`config.mk`:
```
export PLATFORM = ihp-sg13g2
export DESIGN_NAME = ps2_kbd_io
export DESIGN_NICKNAME = d
export VERILOG_FILES = /design/src/rtl/kestrel2_pkg.sv /design/src/rtl/ps2_filter.sv /design/src/rtl/ps2_kbd_io.sv
export SDC_FILE = /design/constraint.sdc
export NUM_CORES = 1
export LEC_CHECK = 0
export ABC_AREA = 1
export BUFFER_PORTS_ARGS = -buffer_cell sg13g2_buf_2
export CAP_MARGIN = 15
export CORE_MARGIN = 22
export CORE_UTILIZATION = 50
export DETAILED_ROUTE_END_ITERATION = 12
export PLACE_DENSITY = 0.66
export REMOVE_ABC_BUFFERS = 1
export SYNTH_ARGS = -nofsm -noshare
export SYNTH_HDL_FRONTEND = slang
export SYNTH_SLANG_ARGS = --single-unit
```
`constraint.sdc`:
```
create_clock -name sys_clk_i -period 2.5 [get_ports sys_clk_i]
set_input_delay 0.125 -clock sys_clk_i [delete_from_list [all_inputs] [get_ports sys_clk_i]]
set_output_delay 0.125 -clock sys_clk_i [all_outputs]
set_load 0.01 [all_outputs]
```
`src/rtl/kestrel2_pkg.sv`:
```
// ---------------------------------------------------------------------------
// kestrel2_pkg
// Shared definitions for the Kestrel-2 peripheral set.
//   KBD_ADDR              word address of the keyboard register ($FFFE >> 1)
//   STAT_VALID/OVR/FERR   bit positions in the keyboard status/data word
//   rx_state_t            PS/2 receive FSM state encoding
//   odd_parity_ok()       true when 8 data bits plus parity hold odd parity
// ---------------------------------------------------------------------------
package kestrel2_pkg;

    localparam logic [14:0] KBD_ADDR = 15'h7FFF;

    localparam int STAT_VALID = 15;
    localparam int STAT_OVR   = 14;
    localparam int STAT_FERR  = 13;

    typedef enum logic [1:0] {
        ST_IDLE   = 2'd0,
        ST_DATA   = 2'd1,
        ST_PARITY = 2'd2,
        ST_STOP   = 2'd3
    } rx_state_t;

    function automatic logic odd_parity_ok(input logic [7:0] data, input logic par);
        return ^{data, par};
    endfunction

endpackage

```
`src/rtl/ps2_filter.sv`:
```
// ---------------------------------------------------------------------------
// ps2_filter
// Conditions one raw PS/2 pin: 2-flop synchroniser, FILT_LEN-sample glitch
// filter, and a one-cycle pulse on a filtered falling edge.
//   sys_clk_i    system clock
//   sys_rst_n_i  asynchronous active-low reset (filter idles high)
//   pin_i        raw asynchronous pin
//   filt_o       filtered pin level
//   fall_o       one-cycle pulse, high in the cycle before filt_o drops
// ---------------------------------------------------------------------------
module ps2_filter #(
    parameter int FILT_LEN = 8
) (
    input  logic sys_clk_i,
    input  logic sys_rst_n_i,
    input  logic pin_i,
    output logic filt_o,
    output logic fall_o
);

    logic [1:0]          r_sync;
    logic [FILT_LEN-1:0] r_hist;
    logic                r_filt;
    logic                w_all_one;
    logic                w_all_zero;

    assign w_all_one  = &r_hist;
    assign w_all_zero = ~|r_hist;

    always_ff @(posedge sys_clk_i or negedge sys_rst_n_i) begin
        if (!sys_rst_n_i) begin
            r_sync <= 2'b11;
            r_hist <= '1;
            r_filt <= 1'b1;
        end else begin
            r_sync <= {r_sync[0], pin_i};
            r_hist <= {r_hist[FILT_LEN-2:0], r_sync[1]};
            // Level only moves once the whole history window agrees.
            if (w_all_one)
                r_filt <= 1'b1;
            else if (w_all_zero)
                r_filt <= 1'b0;
        end
    end

    assign filt_o = r_filt;
    // Pulse coincides with the cycle whose edge drops r_filt, so consumers
    // sample the data pin on the same edge the filtered clock falls.
    assign fall_o = r_filt & w_all_zero;

endmodule

```
`src/rtl/ps2_kbd_io.sv`:
```
// ---------------------------------------------------------------------------
// ps2_kbd_io
// PS/2 keyboard receiver on the J1A data bus. Deserialises device-to-host
// frames, checks start/odd-parity/stop, queues good bytes in an 8-entry FIFO
// and exposes one status/data register {valid, ovr, ferr, 5'b0, head}.
// A read pops the head; a write clears ovr (bit 14) / ferr (bit 13) W1C.
//   sys_clk_i    system clock (25 MHz)
//   sys_rst_n_i  asynchronous active-low reset
//   ps2c_i       raw PS/2 clock pin
//   ps2d_i       raw PS/2 data pin
//   dat_cyc_i    bus cycle valid
//   dat_stb_i    strobe, already address-decoded for $FFFE
//   dat_we_i     1 = write, 0 = read
//   dat_dat_i    write data
//   dat_dat_o    registered read data
//   dat_ack_o    registered one-cycle acknowledge
// ---------------------------------------------------------------------------
module ps2_kbd_io
    import kestrel2_pkg::*;
#(
    parameter int FIFO_AW  = 3,
    parameter int FILT_LEN = 8,
    parameter int TIMEOUT  = 50000
) (
    input  logic        sys_clk_i,
    input  logic        sys_rst_n_i,
    input  logic        ps2c_i,
    input  logic        ps2d_i,
    input  logic        dat_cyc_i,
    input  logic        dat_stb_i,
    input  logic        dat_we_i,
    input  logic [15:0] dat_dat_i,
    output logic [15:0] dat_dat_o,
    output logic        dat_ack_o
);

    localparam int              DEPTH   = 1 << FIFO_AW;
    localparam logic [FIFO_AW:0] C_DEPTH = {1'b1, {FIFO_AW{1'b0}}};
    localparam int              TO_W    = $clog2(TIMEOUT + 1);
    localparam logic [TO_W-1:0] C_TO    = TO_W'(TIMEOUT);

    // ---------------------------------------------------------------
    // Pin conditioning
    // ---------------------------------------------------------------
    logic w_c_filt;
    logic w_fall;
    logic w_d;

    ps2_filter #(.FILT_LEN(FILT_LEN)) u_clk_filt (
        .sys_clk_i   (sys_clk_i),
        .sys_rst_n_i (sys_rst_n_i),
        .pin_i       (ps2c_i),
        .filt_o      (w_c_filt),
        .fall_o      (w_fall)
    );

    ps2_filter #(.FILT_LEN(FILT_LEN)) u_dat_filt (
        .sys_clk_i   (sys_clk_i),
        .sys_rst_n_i (sys_rst_n_i),
        .pin_i       (ps2d_i),
        .filt_o      (w_d),
        .fall_o      ()
    );

    // ---------------------------------------------------------------
    // Receive FSM and datapath
    // ---------------------------------------------------------------
    rx_state_t       r_state;
    rx_state_t       w_state_next;
    logic [7:0]      r_shift;
    logic [2:0]      r_bit_cnt;
    logic            r_par;
    logic [TO_W-1:0] r_to_cnt;
    logic            w_timeout;
    logic            w_start;
    logic            w_shift_en;
    logic            w_par_en;
    logic            w_frame_done;
    logic            w_accept;
    logic            w_frame_err;

    // A partial frame that stalls for TIMEOUT cycles is abandoned.
    assign w_timeout = (r_state != ST_IDLE) && !w_fall && (r_to_cnt == C_TO);

    always_ff @(posedge sys_clk_i or negedge sys_rst_n_i) begin
        if (!sys_rst_n_i)
            r_state <= ST_IDLE;
        else
            r_state <= w_state_next;
    end

    always_comb begin
        w_state_next = r_state;
        if (w_timeout) begin
            w_state_next = ST_IDLE;
        end else if (w_fall) begin
            case (r_state)
                ST_IDLE:   if (!w_d) w_state_next = ST_DATA;
                ST_DATA:   if (r_bit_cnt == 3'd7) w_state_next = ST_PARITY;
                ST_PARITY: w_state_next = ST_STOP;
                ST_STOP:   w_state_next = ST_IDLE;
                default:   w_state_next = ST_IDLE;
            endcase
        end
    end

    always_comb begin
        w_start      = 1'b0;
        w_shift_en   = 1'b0;
        w_par_en     = 1'b0;
        w_frame_done = 1'b0;
        if (w_fall) begin
            case (r_state)
                ST_IDLE:   w_start      = ~w_d;
                ST_DATA:   w_shift_en   = 1'b1;
                ST_PARITY: w_par_en     = 1'b1;
                ST_STOP:   w_frame_done = 1'b1;
                default:   w_start      = 1'b0;
            endcase
        end
    end

    assign w_accept    = w_frame_done & w_d & odd_parity_ok(r_shift, r_par);
    assign w_frame_err = (w_frame_done & ~w_accept) | w_timeout;

    always_ff @(posedge sys_clk_i or negedge sys_rst_n_i) begin
        if (!sys_rst_n_i) begin
            r_shift   <= '0;
            r_bit_cnt <= '0;
            r_par     <= 1'b0;
            r_to_cnt  <= '0;
        end else begin
            if (w_start)
                r_bit_cnt <= '0;
            if (w_shift_en) begin
                r_shift   <= {w_d, r_shift[7:1]};   // LSB arrives first
                r_bit_cnt <= r_bit_cnt + 3'd1;
            end
            if (w_par_en)
                r_par <= w_d;
            // Saturating idle counter, restarted by every clock fall.
            if (w_fall)
                r_to_cnt <= '0;
            else if (r_to_cnt != C_TO)
                r_to_cnt <= r_to_cnt + 1'b1;
        end
    end

    // ---------------------------------------------------------------
    // Bus interface
    // ---------------------------------------------------------------
    logic        r_ack;
    logic        r_we;
    logic        r_clr_ovr;
    logic        r_clr_ferr;
    logic [15:0] r_dat;
    logic [15:0] w_status;
    logic        w_req;
    logic        w_pop;
    logic        w_wclr;

    logic [7:0]         r_mem [DEPTH];
    logic [FIFO_AW-1:0] r_wr_ptr;
    logic [FIFO_AW-1:0] r_rd_ptr;
    logic [FIFO_AW:0]   r_count;
    logic               r_ovr;
    logic               r_ferr;
    logic               w_valid;
    logic               w_full;
    logic               w_push;
    logic               w_ovr_set;

    assign w_req  = dat_cyc_i & dat_stb_i & ~r_ack;
    // Side effects land on the edge that closes the ack cycle.
    assign w_pop  = r_ack & ~r_we & w_valid;
    assign w_wclr = r_ack & r_we;

    always_comb begin
        w_status             = '0;
        w_status[STAT_VALID] = w_valid;
        w_status[STAT_OVR]   = r_ovr;
        w_status[STAT_FERR]  = r_ferr;
        w_status[7:0]        = w_valid ? r_mem[r_rd_ptr] : 8'h00;
    end

    always_ff @(posedge sys_clk_i or negedge sys_rst_n_i) begin
        if (!sys_rst_n_i) begin
            r_ack      <= 1'b0;
            r_we       <= 1'b0;
            r_clr_ovr  <= 1'b0;
            r_clr_ferr <= 1'b0;
            r_dat      <= '0;
        end else begin
            r_ack <= w_req;
            if (w_req) begin
                r_we       <= dat_we_i;
                r_clr_ovr  <= dat_dat_i[STAT_OVR];
                r_clr_ferr <= dat_dat_i[STAT_FERR];
                r_dat      <= w_status;
            end
        end
    end

    assign dat_ack_o = r_ack;
    assign dat_dat_o = r_dat;

    // ---------------------------------------------------------------
    // FIFO and sticky flags
    // ---------------------------------------------------------------
    assign w_valid   = (r_count != '0);
    assign w_full    = (r_count == C_DEPTH);
    // A pop in the same cycle frees the slot, so a full FIFO still accepts.
    assign w_push    = w_accept & (~w_full | w_pop);
    assign w_ovr_set = w_accept & w_full & ~w_pop;

    always_ff @(posedge sys_clk_i) begin
        if (w_push)
            r_mem[r_wr_ptr] <= r_shift;
    end

    always_ff @(posedge sys_clk_i or negedge sys_rst_n_i) begin
        if (!sys_rst_n_i) begin
            r_wr_ptr <= '0;
            r_rd_ptr <= '0;
            r_count  <= '0;
        end else begin
            if (w_push)
                r_wr_ptr <= r_wr_ptr + 1'b1;
            if (w_pop)
                r_rd_ptr <= r_rd_ptr + 1'b1;
            if (w_push && !w_pop)
                r_count <= r_count + 1'b1;
            else if (w_pop && !w_push)
                r_count <= r_count - 1'b1;
        end
    end

    // Setting takes priority over a simultaneous write-1-to-clear.
    always_ff @(posedge sys_clk_i or negedge sys_rst_n_i) begin
        if (!sys_rst_n_i) begin
            r_ovr  <= 1'b0;
            r_ferr <= 1'b0;
        end else begin
            if (w_ovr_set)
                r_ovr <= 1'b1;
            else if (w_wclr && r_clr_ovr)
                r_ovr <= 1'b0;
            if (w_frame_err)
                r_ferr <= 1'b1;
            else if (w_wclr && r_clr_ferr)
                r_ferr <= 1'b0;
        end
    end

endmodule

```
==> out/results.tsv <==
metric	value	unit
dominant synthesized flop cell	dfrbpq_1	
Post-CTS Hold Buffers	6	
Post-Syn Area per Cell	16.9	um^2
Final GP Congestion	0.491	
worst hold path class	in2reg	
Metal2 Resource Use GR	0.168	
Critical Path AT	2020	ps
pwr/cell area	438	mW/mm^2
final setup fails	0	
initial antenna violation count	0	
period utilisation layout	0.717	
TritonCTS clock tree	built	
CTS Buffer Depth	3	
actual slew at the worst max-slew pin	376	ps
Fin Setup TNS	0	ps
GRT busiest layer	Metal2	
skew final	11.9	ps
RSZ-0062 raised after global routing	no	
Sink Count	143	
vias in the first global route	5165	
Mapped Cells	702	
Via density	5.66	
latest clock arrival within the worst-skew pair	370	ps
global-route wire length before repair	31600	um
DRC violations left	0	
Slew Limit Fails	0	
launching point of the worst reg2reg path	u_clk_filt.r_hist[3]	
Global Route Metal3 Usage	0.112	
CTS root buf	buf_8	
die area	0.0392	mm^2
top-count cell post-synth	dfrbpq_1	
max_slew headroom	0.850	
Core ar.	0.0232	mm^2
Worst setup SP type	flip-flop	
crit-path max FO	8	
endpoints failing hold	0	
via count	4980	
placement row count	40	
flop-to-flop setup slack	710	ps
failing checks	max-fanout violations	
post-synthesis sequential area ratio	0.591	
gr usage total	0.0685	
sum of routed wire segments on Metal2	10300	um
DRT Pass-1 Iters	4	
mapped cell area	0.0118	mm^2
r2r endpoint	r_mem[7][6]	
remaining antenna violation count after routing	0	
largest net degree at the start of global routing	17	
Die Span X	198	um
routed wl Metal4	400	um
commonest cells in the netlist	143 x dfrbpq_1, 111 x nand2_1, 81 x o21ai_1, 67 x inv_1, 55 x nand3_1	
H-tree Lvls	5	
Setup Slack @ Placement	733	ps
Fmax	558	MHz
WL/cell	21.7	um
fraction of layout cells with a size suffix above 1	0.107	
Hold Path Depth	3	
Tmin final	1790	ps
Worst Hold Endpoint	dat_ack_o	
Critical Path End Type	flip-flop	
Reg clk slew, reported paths	20	ps
fin worst setup slack	706	ps
die height	198	um
DR iter-0 viols	168	
Routed WL	19100	um
Metal4 Resource Use GR	0.000682	
global route total overflow	0	
Synth area leader	dfrbpq_1	
HPWL Detailed	13900	um
Max Cap Viol	0	
status	finished with violations	
I/O Buffers	20	
hold path startpoint	dat_cyc_i	
I/O pin total	40	
area share of the largest cell type after synthesis	0.591	
Yosys reg bits	143	
n_diodes	0	
PostCTS Resize Cnt	0	
Synth area leaders	dfrbpq_1 59%, nand2_1 6.8%, o21ai_1 6.2%	
area grow syn2layout	20.4	%
Metal3 wire length	8450	um
VDD IR max	6.90	mV
Cell variety after synth	34	
synth warn	1	
Well Taps	0	
Crit path required time	2730	ps
max-fanout violation count	1	
CTS buffer count	49	
Starting Density	0.510	
Post-CTS Setup Repair Bufs	0	
worst reg2reg path depth	11	
Leak Pwr	0.647	uW
Final nets	890	
critical path class	reg2reg	
==> sequential cells by signal, summed over array words and instances, names as in the netlist, 3 cells and up <==
signal,cells
dat_dat_o,11
r_bit_cnt,3
r_count,4
r_mem,64
r_rd_ptr,3
r_shift,8
r_to_cnt,16
r_wr_ptr,3
u_clk_filt.r_hist,8
u_dat_filt.r_hist,8
==> worst max-delay path, cell delays in order (launching register included) <==
cell and delay (ps):
dfrbpq_1 250, inv_8 40, nor4_1 150, nand3_1 150, nor3_1 130, o21ai_1 70, nor2_1 90, nand2_1 130
inv_2 70, nand3_1 240, buf_1 210, o21ai_1 120
==> layout make-up <==
type / count / area [um^2]
clock inverter: 15 / 81.6
clock buffer: 49 / 1500
fill: 1190 / 8960
sequential: 143 / 7010
timing repair buffer: 80 / 671
multi-input combinational: 449 / 4060
tie: 69 / 501
inverter: 75 / 445
==> placed cells by master (no fill, tap or decap), types with 5 or more instances in the layout <==
cell type	instances
dfrbpq_1	143
nand2_1	111
inv_1	82
o21ai_1	81
tiehi	64
nand3_1	55
buf_1	54
nor2_1	46
nand2b_1	35
buf_8	33
nor3_1	27
a21oi_1	22
buf_2	20
buf_16	16
xnor2_1	13
a22oi_1	13
nand2_2	8
nor4_1	7
nand4_1	6
dlygate4sd3_1	6
nor3_2	5
mux2_1	5
tielo	5
==> worst max path at each step <==
stage	start	endpoint	slack, ps	depth (start not counted)
after detailed placement	u_clk_filt.r_hist[3]	r_mem[7][6]	730	11
after global placement	u_clk_filt.r_hist[3]	r_mem[7][7]	760	11
after CTS	u_clk_filt.r_hist[5]	r_mem[4][7]	700	11
after global routing	u_clk_filt.r_hist[5]	r_mem[4][7]	400	11
after floorplan	u_clk_filt.r_hist[3]	r_mem[4][0]	700	10
final	u_clk_filt.r_hist[3]	r_mem[7][6]	710	11
==> metrics by stage <==
stage,cells,hold slack [ps],cell area (um^2),util,power [uW]
2_1_floorplan,736,176,12000,-,3460
3_3_place_gp,810,185,12600,0.542,3530
3_5_place_dp,810,184,12600,0.542,3540
4_1_cts,880,65.8,14300,0.614,6280
5_1_grt,880,65.0,14300,0.614,6440
6_report,880,80.9,14300,0.614,6250
==> logic make-up (layout without fill, tap and decap cells) <==
group                  count (synthesis)  after routing  share of synthesized area
other                                  2             69                    0.00123
AO/OA/AOI/OAI                        118            118                     0.0929
buffers and inverters                108            219                     0.0649
XOR/XNOR                              17             17                     0.0208
AND/OR/NAND/NOR                      309            309                      0.221
multiplexers                           5              5                    0.00766
flip-flops                           143            143                      0.591
==> report_power, final <==
| group | total (uW) | internal (uW) | switching [uW] |
|---|---|---|---|
| clock network | 2720 | 1910 | 811 |
| logic | 259 | 108 | 151 |
| registers | 3270 | 3210 | 50.3 |
==> per-layer routing <==
metal / vias to the layer above / share of wire
Metal1: 2693 / -
Metal3: 71 / 0.44
Metal5: - / 0
Metal2: 2216 / 0.54
Metal4: 0 / 0.021
(Power assumes the default switching activity.)
